### config.mk
export PLATFORM = ihp-sg13g2
export DESIGN_NAME = serial_frame_shifter
export DESIGN_NICKNAME = d
export VERILOG_FILES = /design/src/rtl/serial_frame_shifter.sv
export SDC_FILE = /design/constraint.sdc
export NUM_CORES = 1
export LEC_CHECK = 0
export ABC_AREA = 0
export ABC_CLOCK_PERIOD_IN_PS = 1500
export BUFFER_PORTS_ARGS = -buffer_cell sg13g2_buf_1
export CORE_MARGIN = 20
export CORE_UTILIZATION = 50
export DETAILED_ROUTE_END_ITERATION = 16
export PLACE_DENSITY = 0.78
export SLEW_MARGIN = 20
export SYNTH_ARGS = -nofsm -noshare
export SYNTH_HDL_FRONTEND = slang
export SYNTH_SLANG_ARGS = --single-unit
### constraint.sdc
create_clock -name clk -period 1.5 [get_ports clk]
set_input_delay 0.075 -clock clk [delete_from_list [all_inputs] [get_ports clk]]
set_output_delay 0.075 -clock clk [all_outputs]
set_load 0.01 [all_outputs]
### src/rtl/serial_frame_shifter.sv
// serial_frame_shifter: parallel-to-serial stage, MSB-first, with a holding register for gapless streaming
module serial_frame_shifter #(
    parameter int   WIDTH      = 8,
    parameter logic IDLE_LEVEL = 1'b0
) (
    input  logic             clk,
    input  logic             rst,
    input  logic [WIDTH-1:0] din,
    input  logic             din_valid,
    output logic             din_ready,
    output logic             dout,
    output logic             dout_valid,
    output logic             word_done,
    output logic             busy
);
    localparam int CW = $clog2(WIDTH);
    localparam logic [CW-1:0] CNT_LOAD = CW'(WIDTH - 1);
    localparam logic [CW-1:0] CNT_ONE  = CW'(1);

    typedef enum logic {IDLE, SHIFT} state_t;

    state_t           state_q, state_d;
    logic [WIDTH-1:0] shift_q, shift_d;
    logic [WIDTH-1:0] hold_q, hold_d;
    logic             hold_full_q, hold_full_d;
    logic [CW-1:0]    cnt_q, cnt_d;
    logic             dout_q, dout_d;
    logic             dout_valid_q, dout_valid_d;
    logic             word_done_q, word_done_d;
    logic             busy_q, busy_d;

    logic             accept;
    logic             last;
    logic             load;
    logic [WIDTH-1:0] load_word;

    // ready depends only on the holding register, never on din_valid
    assign din_ready  = !hold_full_q;
    assign accept     = din_valid && din_ready;
    // LSB is on dout: the next edge either chains a new word or goes idle
    assign last       = (state_q == SHIFT) && (cnt_q == '0);
    // a held word has priority; otherwise a word accepted now goes straight to the shifter
    assign load       = ((state_q == IDLE) && accept) || (last && (hold_full_q || accept));
    assign load_word  = hold_full_q ? hold_q : din;

    assign dout       = dout_q;
    assign dout_valid = dout_valid_q;
    assign word_done  = word_done_q;
    assign busy       = busy_q;

    // state register; reset discards any word in flight
    always_ff @(posedge clk) begin
        if (!rst) state_q <= IDLE;
        else      state_q <= state_d;
    end

    // next state: leave SHIFT only when the last bit goes out with nothing to follow it
    always_comb begin
        state_d = (state_q == IDLE) ? (accept ? SHIFT : IDLE) : ((last && !load) ? IDLE : SHIFT);
    end

    // next values of the datapath and the registered outputs
    always_comb begin
        shift_d      = load ? load_word : ((state_q == SHIFT) ? (shift_q << 1) : shift_q);
        cnt_d        = load ? CNT_LOAD : ((cnt_q != '0) ? cnt_q - CNT_ONE : cnt_q);
        dout_d       = load ? load_word[WIDTH-1] : (((state_q == SHIFT) && !last) ? shift_q[WIDTH-2] : IDLE_LEVEL);
        dout_valid_d = load || ((state_q == SHIFT) && !last);
        word_done_d  = (state_q == SHIFT) && (cnt_q == CNT_ONE);
        hold_full_d  = last ? 1'b0 : (hold_full_q || (accept && (state_q == SHIFT)));
        hold_d       = (accept && (state_q == SHIFT) && !last) ? din : hold_q;
        busy_d       = (state_d == SHIFT) || hold_full_d;
    end

    // datapath and output registers
    always_ff @(posedge clk) begin
        if (!rst) begin
            shift_q      <= '0;
            hold_q       <= '0;
            hold_full_q  <= 1'b0;
            cnt_q        <= '0;
            dout_q       <= IDLE_LEVEL;
            dout_valid_q <= 1'b0;
            word_done_q  <= 1'b0;
            busy_q       <= 1'b0;
        end else begin
            shift_q      <= shift_d;
            hold_q       <= hold_d;
            hold_full_q  <= hold_full_d;
            cnt_q        <= cnt_d;
            dout_q       <= dout_d;
            dout_valid_q <= dout_valid_d;
            word_done_q  <= word_done_d;
            busy_q       <= busy_d;
        end
    end
endmodule
-- Yosys cells after proc, flatten, opt, wreduce, memory -nomap -nowiden
Cells that the tools add are included.
- equal/unequal tests: 1
- bitwise gates (word level): 1
- reductions and logical operators: 21
- $add $sub $neg: 1
- muxes and demuxes: 11
- operator list (cell ; count):
    $mux W7 ; 2
    $logic_and A1 B1 Y1 ; 9
    $mux W8 ; 1
    $mux W1 ; 6
    $mux W3 ; 2
    $logic_or A1 B1 Y1 ; 5
    $reduce_bool A2 Y1 ; 2
    $eq A3 B1 Y1 const B ; 1
    $logic_not A1 Y1 ; 3
    $logic_not A3 Y1 ; 1
    $reduce_bool A3 Y1 ; 1
    $sub A3 B1 Y3 const B ; 1
    $not A1 Y1 ; 1
- flip-flop bits (word level): 24
- word-level logic and storage cells: 44
- input bits: 11
- output and inout bits: 5

-- Depth between registers and ports, before layout
Gate-level depths: netlist (run 1).
- depth after elaboration: 10
- mapped depth: 7

-- Worst setup path after synthesis (run 1)
No wires, ideal clock.
- kind: reg2reg
- from: reg cnt_q[0]
- to: reg hold_q[2]
- library setup time: 0.126 ns
- path slack: 0.598 ns
- period minus slack after synthesis: 0.902 ns
- stages on the path, launching flop included: 8
- arrival: 0.775 ns
- path through: dfrbpq_1 > buf_8 > or3_2 > nand3_1 > buf_8 > buf_16 > nand3_1 > o21ai_1
- word-level cells in the longest chain between the ends: 4
- ends and longest elaborated chain (element ; RTL line ; source):
    start, declared ; 26 ; logic [CW-1:0] cnt_q, cnt_d;
    start signal, assigned ; 89 ; cnt_q <= cnt_d;
    $logic_not A3 Y1 ; 41 ; assign last = (state_q == SHIFT) && (cnt_q == '0);
    $logic_and A1 B1 Y1 ; 41 ;
    $logic_not A1 Y1 ; 70 ; hold_d = (accept && (state_q == SHIFT) && !last) ? din : hold_q;
    $logic_and A1 B1 Y1 ; 70 ;
    end signal, assigned ; 87 ; hold_q <= hold_d;
    end, declared ; 24 ; logic [WIDTH-1:0] hold_q, hold_d;
No other way between the ends.
A chain may end at the register's enable or synchronous reset.

-- Worst setup path after layout (run 1)
- from: reg hold_full_q
- to: reg shift_q[3]
- word-level cells in the longest chain between the ends: 6
- elaborated cells on any way between the ends: 9
- those cells by class: mux (2); reduce/logical (7)
- ends and longest elaborated chain (element ; RTL line ; source):
    start, declared ; 25 ; logic hold_full_q, hold_full_d;
    start signal, assigned ; 88 ; hold_full_q <= hold_full_d;
    $logic_not A1 Y1 ; 38 ; assign din_ready = !hold_full_q;
    $logic_and A1 B1 Y1 ; 39 ; assign accept = din_valid && din_ready;
    $logic_or A1 B1 Y1 ; 43 ; assign load = ((state_q == IDLE) && accept) || (last && (hold_full_q || accept));
    $logic_and A1 B1 Y1 ; 43 ;
    $logic_or A1 B1 Y1 ; 43 ;
    $mux W7 or $reduce_bool A2 Y1 (tied branches) ; n/a ;
    end signal, assigned ; 86 ; shift_q <= shift_d;
    end, declared ; 23 ; logic [WIDTH-1:0] shift_q, shift_d;
Parallel ways exist; a longest one is shown, timed or not.

==> results.sh, run 1 <==
export IMPL_ir_drop_mv=1.831
export IMPL_cp_cell_sequence="buf_1 > buf_1 > buf_1 > o21ai_1 > nand2_1 > a22oi_1 > a21oi_1"
export IMPL_cts_resized=0
export IMPL_crit_fanout=8
export IMPL_worstSetupPathType="register to register"
export IMPL_grt_antenna_before_repair=0
export IMPL_reg2reg_slack_ns=0.36
export IMPL_yosysSeqAreaShare=0.4642
export IMPL_dieArea_mm2=0.01203
export IMPL_num_rows=17
export IMPL_ys_types=27
export IMPL_post_route_period_util=0.7578
export IMPL_cts_hold_buffers=0
export IMPL_hold_start="din[3]"
export IMPL_cts_buffers=5
export IMPL_critPathArrivalTime_ns=1.21
export IMPL_r2r_end="shift_q[3]$_SDFFE_PN0P_"
export IMPL_taps=0
export IMPL_hpwl_um=3078
export IMPL_yosys_warnings=1
export IMPL_fmax_mhz=879.7
export IMPL_root_buffer="buf_2"
export IMPL_first_iter_violations=104
export IMPL_fin_crit_ns=1.137
export IMPL_syn_area_mm2=0.002428
export IMPL_crit_required_ns=1.58
export IMPL_leakage_nw=122.2
export IMPL_h_tree_depth=2
export IMPL_cts_sinks=23
export IMPL_track_usage=0.04822
export IMPL_path_buf_inv=3
export IMPL_path_depth=7
export IMPL_r2r_start="hold_full_q$_SDFF_PN0_"
export IMPL_crit_family="buffers and inverters"
export IMPL_cpPeakStageDelay_ns=0.24
export IMPL_synthTopCellsByArea="dfrbpq_1 (46%), o21ai_1 (7.5%), nand2_1 (7.2%), nand3b_1 (6.8%), nand3_1 (6.4%)"
export IMPL_avgViaCountPerCell=5.807
export IMPL_clockBufferDepth=2
export IMPL_pin_count=16
export IMPL_dr_total_vias=1144
export IMPL_netlist_top_cell_by_area="dfrbpq_1"
export IMPL_slowest_stage="dfrbpq_1"
export IMPL_grt_max_degree=9
export IMPL_die_h_um=109.7
export IMPL_fin_skew_ns=0.005753
export IMPL_path_clk_slew_ns=0.07
export IMPL_fill_cells=251
export IMPL_status="finished clean"
export IMPL_overflow=0
export IMPL_hp_class="primary input to register"
export IMPL_fin_util=0.5927
export IMPL_holdPathStages=3
export IMPL_drive_gt1_frac=0.05076
export IMPL_rsz0062_at_grt="false"
export IMPL_end_kind="register"
export IMPL_cp_start_kind="register"
export IMPL_clkLatencyLatePin_ns=0.20
export IMPL_yosys_register_bits=23
export IMPL_crit_top_cell="buf_1"
export IMPL_post_cts_repair_setup_buffers=0
export IMPL_syn2layout_area_growth_pct=8.445
export IMPL_grt_pass1_vias=1150
export IMPL_power_density_mw_per_mm2=476.3
export IMPL_drt_wirelength_per_cell_um=19.57
export IMPL_core_mm2=0.004442
export IMPL_cap_violations=0
export IMPL_slew_headroom=0.8833
export IMPL_synth_top_area_frac=0.4642
export IMPL_layout_nets=209
export IMPL_holdPathEnd="hold_q[3]$_SDFFE_PN0P_"
export IMPL_diodes=0
export IMPL_postRouteWirelength_um=3856
export IMPL_setup_violations_final=0
export IMPL_place_congestion=0.4924
export IMPL_worstMarginPinSlew_ns=0.2927
export IMPL_syn_area_per_cell_um2=15.87
export IMPL_cts_tree="built"
export IMPL_grt_pass1_wl_um=6552
export IMPL_syn_instance_count=153
export IMPL_rr_worst_depth=7
export IMPL_setup_tns_ns=0
export IMPL_yosys_most_used_dff="dfrbpq_1"
export IMPL_finalHoldViolations=0
export IMPL_start_util=0.5466
export IMPL_slew_viol_final=0
export IMPL_port_buffers=15
export IMPL_die_x_um=109.7
export IMPL_dr_pass1_iters=4
export IMPL_drc_errors=0
export IMPL_drv_fanout=0
export IMPL_final_antenna_net_count=0
[worst reg2reg max path, stage delays in order, from the launching register on]
cell and delay, ns:
dfrbpq_1 0.24, buf_1 0.15, buf_1 0.15, buf_1 0.18
o21ai_1 0.08, nand2_1 0.05, a22oi_1 0.07, a21oi_1 0.08
[per-stage QoR]
step | setup WS [ns] | instances | instance area, µm² | hold slack, ns | power (mW)
6_report | 0.3633 | 197 | 2633 | 0.04799 | 1.254
2_1_floorplan | 0.5983 | 175 | 2587 | 0.1801 | 1.054
3_5_place_dp | 0.3932 | 191 | 2582 | 0.2602 | 1.076
4_1_cts | 0.3677 | 197 | 2633 | 0.04172 | 1.261
3_3_place_gp | 0.4299 | 191 | 2582 | 0.2546 | 1.070
5_1_grt | 0.2500 | 197 | 2633 | 0.03655 | 1.310
[power by group]
part	total, mW	switching, mW	internal, mW
clock	0.191	0.122	0.0686
sequential	0.904	0.0236	0.881
combinational	0.159	0.101	0.0582
[cells in the mapped netlist, drive strengths merged, types with 2 or more instances]
cell and count:
a21oi 13, a22oi 7, buf 13, dfrbpq 23, inv 5, nand2 25
nand3 17, nand3b 13, nor2 4, nor2b 2, nor3 3, o21ai 20
[flip-flops by register name, summed over array words and instances, names as in the netlist]
name and flops:
busy 1, cnt_q 3, dout 1, dout_valid 1, hold_full_q 1, hold_q 8, shift_q 7, word_done 1
[metal layers]
metal / global-route usage / wire length, µm / vias to the layer above
Metal1: - / - / 616
Metal2: 0.1212 / 1980 / 509
Metal3: 0.07713 / 1795 / 19
Metal4: 0 / 81 / 0
Metal5: 0 / 0 / -
[cell type report]
cell class,instances,area [µm²],area share
clock inverters,1,5.443,0.002068
repair buffers,29,210.5,0.07994
clock buffers,5,45.36,0.01723
flip-flops and latches,23,1127,0.4280
inverters,5,29.03,0.01103
multi-input cells,111,1049,0.3983
tie cells,23,166.9,0.06340
[how the worst max path moves through the flow]
| stage | from | to | slack [ns] |
|---|---|---|---|
| final | hold_full_q$_SDFF_PN0_ | shift_q[3]$_SDFFE_PN0P_ | 0.36 |
| after global routing | hold_full_q$_SDFF_PN0_ | hold_q[5]$_SDFFE_PN0P_ | 0.25 |
| after CTS | hold_full_q$_SDFF_PN0_ | shift_q[3]$_SDFFE_PN0P_ | 0.37 |
| after detailed placement | din_valid | hold_q[5]$_SDFFE_PN0P_ | 0.39 |
| after global placement | din_valid | hold_q[4]$_SDFFE_PN0P_ | 0.43 |
| after floorplan | cnt_q[0]$_SDFFE_PN0P_ | hold_q[2]$_SDFFE_PN0P_ | 0.60 |
[placed cells by master (no fill, tap or decap)]
master,count
nor4_1,1
dfrbpq_1,23
nand3b_1,13
o21ai_1,20
and4_2,1
a221oi_1,1
nand2_2,1
nor2_1,4
a22oi_1,7
nand2b_1,1
nand3_1,17
or3_2,1
buf_1,29
buf_2,5
a21oi_1,13
nor2b_1,2
and2_1,1
a21o_1,1
inv_1,5
inv_2,1
nor3_1,2
nand2_1,24
tiehi,23
nor3_2,1
[cells by family after synthesis]
group | count (synthesis) | synth area share
other | 1 | 0.002990
flip-flops | 23 | 0.4642
AO/OA/AOI/OAI | 42 | 0.1658
buffers and inverters | 18 | 0.1009
AND/OR/NAND/NOR | 69 | 0.2661
(Power assumes the default switching activity.)
==> run 2, diff against run 1 <==
--- a/config.mk
+++ b/config.mk
@@ -5,13 +5,13 @@
 export SDC_FILE = /design/constraint.sdc
 export NUM_CORES = 1
 export LEC_CHECK = 0
-export ABC_AREA = 0
-export ABC_CLOCK_PERIOD_IN_PS = 1500
+export ABC_AREA = 1
+export ABC_CLOCK_PERIOD_IN_PS = 1100
 export BUFFER_PORTS_ARGS = -buffer_cell sg13g2_buf_1
 export CORE_MARGIN = 20
 export CORE_UTILIZATION = 50
 export DETAILED_ROUTE_END_ITERATION = 16
-export PLACE_DENSITY = 0.78
+export PLACE_DENSITY = 0.8
 export SLEW_MARGIN = 20
 export SYNTH_ARGS = -nofsm -noshare
 export SYNTH_HDL_FRONTEND = slang
==> constraint.sdc (replaced) <==
create_clock -name clk -period 1.1 [get_ports clk]
set_input_delay 0.055 -clock clk [delete_from_list [all_inputs] [get_ports clk]]
set_output_delay 0.055 -clock clk [all_outputs]
set_load 0.01 [all_outputs]
==> run 2 against run 1 <==
Against the previous run:
- critical path depth stayed put
- flip-flop and latch count stayed put
- die area fell by 9.2%
- design area shrank 7.7%
- clock power grew 38%
- register-to-register slack worse by 0.27 ns
- critical path type unchanged
- largest cell class unchanged
- highest routed layer unchanged
==> results.sh, run 2 <==
export IMPL_status="finished clean"
export IMPL_grt_max_degree=9
export IMPL_final_common_cell="a21oi_1"
export IMPL_clkPwrFrac=0.143
export IMPL_p_sw_frac=0.2121
export IMPL_h_tree_depth=2
export IMPL_cp_start_kind="register"
export IMPL_power_density_mw_per_mm2=757.6
export IMPL_track_usage=0.04706
export IMPL_grt_pass1_vias=957
export IMPL_synthTopCellsByArea="dfrbpq_1 (54%), a21oi_1 (13%), o21ai_1 (6.5%), nand2_1 (6.3%), inv_1 (4.2%)"
export IMPL_postRouteWirelength_um=3409
export IMPL_layout_nets=197
export IMPL_port_buffers=15
export IMPL_hpwl_um=2722
export IMPL_start_util=0.5345
export IMPL_slew_viol_final=0
export IMPL_fin_area_mm2=0.002429
export IMPL_worstMarginPinSlew_ns=0.1791
export IMPL_leakage_nw=98.34
export IMPL_die_x_um=104.5
export IMPL_synth_top_area_frac=0.5419
export IMPL_place_area_mm2=0.002357
export IMPL_multiInputGateArea_um2=787.4
export IMPL_grt_util_metal3=0.06966
export IMPL_seq_area_mm2=0.001127
export IMPL_synth_compound_area_frac=0.1963
export IMPL_drive_gt1_frac=0.09730
export IMPL_path_clk_slew_ns=0.06
export IMPL_dr_total_vias=979
export IMPL_whs_ns=0.03128
export IMPL_post_route_period_util=0.9193
export IMPL_intPower_mw=1.450
export IMPL_drt_wirelength_per_cell_um=18.43
export IMPL_seq_power_share=0.706
export IMPL_clkLatencyLatePin_ns=0.20
export IMPL_ir_drop_mv=7.502
export IMPL_use_metal2=0.1264
export IMPL_cts_buffers=5
export IMPL_power_switching_mw=0.3904
export IMPL_syn_area_mm2=0.002079
export IMPL_yosysSeqAreaShare=0.5419
export IMPL_fin_crit_ns=1.011
export IMPL_crit_fanout=7
export IMPL_synth_xor_area_frac=0.006981
export IMPL_netlist_top_cell_by_area="dfrbpq_1"
export IMPL_end_kind="register"
export IMPL_dr_pass1_iters=4
export IMPL_fmax_mhz=988.9
export IMPL_ys_types=16
export IMPL_dp_cells=176
export IMPL_pin_count=16
export IMPL_wl_metal4_um=149
export IMPL_syn_area_per_cell_um2=15.29
export IMPL_syn_instance_count=136
export IMPL_grt_pass1_wl_um=5421
export IMPL_clockBufferDepth=2
export IMPL_metal3_length_um=1377
export IMPL_die_h_um=104.5
export IMPL_synth_top_cells_by_count="a21oi_1 (30), dfrbpq_1 (23), nand2_1 (18), inv_1 (16), o21ai_1 (15)"
export IMPL_diodes=0
export IMPL_syn2layout_area_growth_pct=16.84
export IMPL_finalHoldViolations=0
export IMPL_synth_simple_area_share=0.1754
export IMPL_root_buffer="buf_2"
export IMPL_final_cells=185
export IMPL_dieArea_mm2=0.01092
export IMPL_worstSetupPathType="register to register"
export IMPL_gr_usage_metal4=0
export IMPL_drv_fanout=0
export IMPL_taps=0
export IMPL_overflow=0
export IMPL_first_iter_violations=95
export IMPL_yosysMostFrequentCell="a21oi_1"
export IMPL_num_rows=16
export IMPL_total_power_mw=1.841
export IMPL_place_congestion=0.4626
export IMPL_fill_cells=215
export IMPL_grt_antenna_before_repair=0
export IMPL_final_cell_mix="a21oi_1 (30), dfrbpq_1 (23), tiehi (23), buf_1 (22), nand2_1 (18)"
export IMPL_yosys_register_bits=23
export IMPL_yosys_warnings=1
export IMPL_avgViaCountPerCell=5.292
export IMPL_dp_slack_ns=0.1263
export IMPL_combPwrFrac=0.151
export IMPL_slew_headroom=0.9286
export IMPL_fin_util=0.6245
export IMPL_fin_skew_ns=0.005648
export IMPL_wl_metal2_um=1882
export IMPL_setup_violations_final=0
export IMPL_grt_busiest_layer="Metal2"
export IMPL_muxShareOfSynthArea=0
export IMPL_setup_tns_ns=0
export IMPL_largest_reg_flops=8
export IMPL_cap_violations=0
export IMPL_cts_sinks=23
export IMPL_hp_class="primary input to register"
export IMPL_critPathArrivalTime_ns=1.09
export IMPL_drc_errors=0
export IMPL_final_antenna_net_count=0
export IMPL_synth_comb_area_leader="compound AO/OA/AOI/OAI gates"
export IMPL_regMostFlops="hold_q"
export IMPL_fin_ws_ns=0.08880
export IMPL_top_regs="hold_q x8, shift_q x7, cnt_q x3"
export IMPL_cts_tree="built"
export IMPL_yosys_most_used_dff="dfrbpq_1"
export IMPL_core_mm2=0.003890
export IMPL_crit_required_ns=1.17
[run 2: changes by cell type in the layout (fill, tap and decap cells not counted), moves of 7 or more]
| cell | change |
|---|---|
| buf_1 | -7 |
| inv_1 | +12 |
| a21oi_1 | +17 |
| a22oi_1 | -7 |
| nand3_1 | -11 |
| nand3b_1 | -13 |
[run 2: worst paths after layout]
check / start / to / slack, ns / cells past startpoint
hold / removal: din[2] / hold_q[2]$_SDFFE_PN0P_ / 0.03 / 3
setup reg to reg: cnt_q[0]$_SDFFE_PN0P_ / cnt_q[0]$_SDFFE_PN0P_ / 0.09 / 7
setup / recovery: cnt_q[0]$_SDFFE_PN0P_ / cnt_q[0]$_SDFFE_PN0P_ / 0.09 / 7
hold reg to reg: cnt_q[1]$_SDFFE_PN0P_ / word_done$_SDFF_PN0_ / 0.30 / 1
[run 2: cells by family after synthesis]
kind of cell,after synthesis
compound gates,45
simple gates,44
flops,23
buf+inv,22
xor+xnor,1
other cells,1
[run 2: per-layer routing]
metal | vias up | share of wire
Metal5 | - | 0
Metal4 | 0 | 0.044
Metal3 | 31 | 0.40
Metal2 | 412 | 0.55
Metal1 | 536 | -
[run 2: worst max-delay path, cell delays in order (launching register included)]
cell	delay [ns]
dfrbpq_1	0.22
nor2_2	0.11
nand2_2	0.10
nand2_2	0.07
nand2_2	0.13
buf_1	0.11
buf_1	0.09
a21oi_1	0.07
[run 2: cell type report]
type                            count  area share
Clock buffer                        5     0.01867
Multi-Input combinational cell     90      0.3241
Clock inverter                      1    0.002240
Inverter                           19     0.04929
Sequential cell                    23      0.4638
Timing Repair Buffer               24     0.07319
Tie cell                           23     0.06871
[run 2: what timing repair did]
action	in CTS	in global routing
setup buffers	0	3
hold buffers	0	0
resized for setup	0	0
endpoints found under the setup margin	0	1
[run 2: power groups by stage]
stage / sequential, mW / combinational, mW / clock, mW
floorplan: 1.31 / 0.201 / 0
global placement: 1.32 / 0.259 / 0
detailed placement: 1.32 / 0.268 / 0
CTS: 1.30 / 0.270 / 0.273
global route: 1.30 / 0.316 / 0.300
finish: 1.30 / 0.278 / 0.263
==> run 3, diff against run 2 <==
--- a/config.mk
+++ b/config.mk
@@ -8,10 +8,12 @@
 export ABC_AREA = 1
 export ABC_CLOCK_PERIOD_IN_PS = 1100
 export BUFFER_PORTS_ARGS = -buffer_cell sg13g2_buf_1
+export CAP_MARGIN = 20
 export CORE_MARGIN = 20
 export CORE_UTILIZATION = 50
 export DETAILED_ROUTE_END_ITERATION = 16
 export PLACE_DENSITY = 0.8
+export SETUP_SLACK_MARGIN = 0.5
 export SLEW_MARGIN = 20
 export SYNTH_ARGS = -nofsm -noshare
 export SYNTH_HDL_FRONTEND = slang
==> run 3 against run 2 <==
Against the previous run:
- flip-flop and latch count is the same
- fmax grew 16%
- sequential share of layout area shrank 6.0 points
- largest cell class unchanged
==> results.sh, run 3 (same netlist as run 2, synthesis figures left out) <==
export IMPL_finalHoldViolations=0
export IMPL_slew_viol_final=0
export IMPL_port_buffers=15
export IMPL_crit_fanout=5
export IMPL_cts_tree="built"
export IMPL_rsz0062_at_grt="true"
export IMPL_pin_count=16
export IMPL_slew_headroom=0.9270
export IMPL_taps=0
export IMPL_dp_cells=176
export IMPL_drive_gt1_frac=0.2634
export IMPL_cts_sinks=23
export IMPL_dr_pass1_iters=4
export IMPL_avgViaCountPerCell=5.327
export IMPL_total_power_mw=2.045
export IMPL_syn2layout_area_growth_pct=35.43
export IMPL_place_area_mm2=0.002391
export IMPL_num_rows=16
export IMPL_clkPwrFrac=0.137
export IMPL_cts_hold_buffers=0
export IMPL_diodes=0
export IMPL_largest_reg_flops=8
export IMPL_intPower_mw=1.572
export IMPL_top_regs="hold_q x8, shift_q x7, cnt_q x3"
export IMPL_hpwl_um=2654
export IMPL_drc_errors=0
export IMPL_start_util=0.5345
export IMPL_grt_antenna_before_repair=0
export IMPL_grt_max_degree=9
export IMPL_root_buffer="buf_2"
export IMPL_power_density_mw_per_mm2=726.1
export IMPL_dieArea_mm2=0.01092
export IMPL_layout_nets=216
export IMPL_wl_metal2_um=2413
export IMPL_path_clk_slew_ns=0.07
export IMPL_final_antenna_net_count=0
export IMPL_clockBufferDepth=2
export IMPL_cts_buffers=5
export IMPL_first_iter_violations=101
export IMPL_die_x_um=104.5
export IMPL_setup_violations_final=0
export IMPL_worstSetupPathType="register to register"
export IMPL_drv_fanout=0
export IMPL_dr_total_vias=1092
export IMPL_cap_violations=0
export IMPL_clkLatencyLatePin_ns=0.20
export IMPL_critPathArrivalTime_ns=0.96
export IMPL_final_common_cell="buf_1"
export IMPL_die_h_um=104.5
export IMPL_final_cell_mix="buf_1 (31), tiehi (23), dfrbpq_1 (18), a21oi_1 (17)"
export IMPL_overflow=0
export IMPL_fin_area_mm2=0.002816
export IMPL_whs_ns=0.02069
export IMPL_power_switching_mw=0.4720
export IMPL_regMostFlops="hold_q"
export IMPL_track_usage=0.05355
export IMPL_h_tree_depth=2
export IMPL_seq_power_share=0.637
export IMPL_fmax_mhz=1145
export IMPL_drt_wirelength_per_cell_um=19.83
export IMPL_fin_skew_ns=0.006831
export IMPL_final_cells=205
export IMPL_grt_pass1_wl_um=6285
export IMPL_end_kind="register"
export IMPL_ir_drop_mv=5.316
export IMPL_place_congestion=0.4800
export IMPL_metal3_length_um=1467
export IMPL_grt_pass1_vias=1022
export IMPL_fin_crit_ns=0.8736
export IMPL_crit_required_ns=1.19
export IMPL_leakage_nw=87.82
export IMPL_combPwrFrac=0.226
export IMPL_p_sw_frac=0.2309
export IMPL_core_mm2=0.003890
export IMPL_setup_tns_ns=0
export IMPL_post_route_period_util=0.7942
export IMPL_hp_class="primary input to register"
export IMPL_postRouteWirelength_um=4065
export IMPL_status="finished clean"
export IMPL_wl_metal4_um=184
export IMPL_worstMarginPinSlew_ns=0.1831
export IMPL_cp_start_kind="register"
[run 3: power by group through the flow]
stage	clock network, mW	registers, mW	logic (mW)
after floorplan	0	1.32	0.214
after global placement	0	1.32	0.273
after detailed placement	0	1.32	0.281
after CTS	0.285	1.30	0.378
after global routing	0.318	1.31	0.506
final	0.280	1.30	0.463
[run 3: final cells by class]
class | count | area, µm²
flip-flops and latches | 23 | 1136
fillers | 170 | 1074
multi-input cells | 90 | 883.6
repair buffers | 43 | 437.3
tie cells | 23 | 166.9
inverters | 19 | 134.3
clock buffers | 6 | 52.62
clock inverters | 1 | 5.443
[run 3: critical path, stage by stage, from the launching register on]
cell and delay [ns]:
dfrbpq_2 0.21, nor2_2 0.07, nand2_2 0.07, nand2_2 0.07, nand2_2 0.11, buf_2 0.12
nand2_1 0.06, a21oi_2 0.06
[run 3: per-stage QoR]
stage	utilization	setup WS (ns)
final	0.7239	0.2264
after global routing	0.7239	0.1559
after CTS	0.6894	0.2647
after detailed placement	0.6147	0.1495
after global placement	0.6147	0.1618
after floorplan	-	0.2498
[run 3: layer usage]
metal	up-vias	GRT usage	part of all wire
Metal2	476	0.1623	0.59
Metal1	577	-	-
Metal4	0	0	0.045
Metal5	-	0	0
Metal3	39	0.06564	0.36
[run 3: what timing repair did]
| action | CTS | global route |
|---|---|---|
| setup buffers | 16 | 6 |
| cloned | 0 | 0 |
| gates resized for setup | 21 | 14 |
| pin swaps | 9 | 8 |
| setup endpoints to repair | 25 | 25 |
[run 3: worst paths after layout]
path,start,endpoint,slack (ns),depth (start not counted)
worst min-delay path,din[7],hold_q[7]$_SDFFE_PN0P_,0.02,3
worst max register to register,cnt_q[0]$_SDFFE_PN0P_,shift_q[1]$_SDFFE_PN0P_,0.23,7
worst max-delay path,cnt_q[0]$_SDFFE_PN0P_,shift_q[1]$_SDFFE_PN0P_,0.23,7
worst min register to register,shift_q[2]$_SDFFE_PN0P_,shift_q[3]$_SDFFE_PN0P_,0.31,2
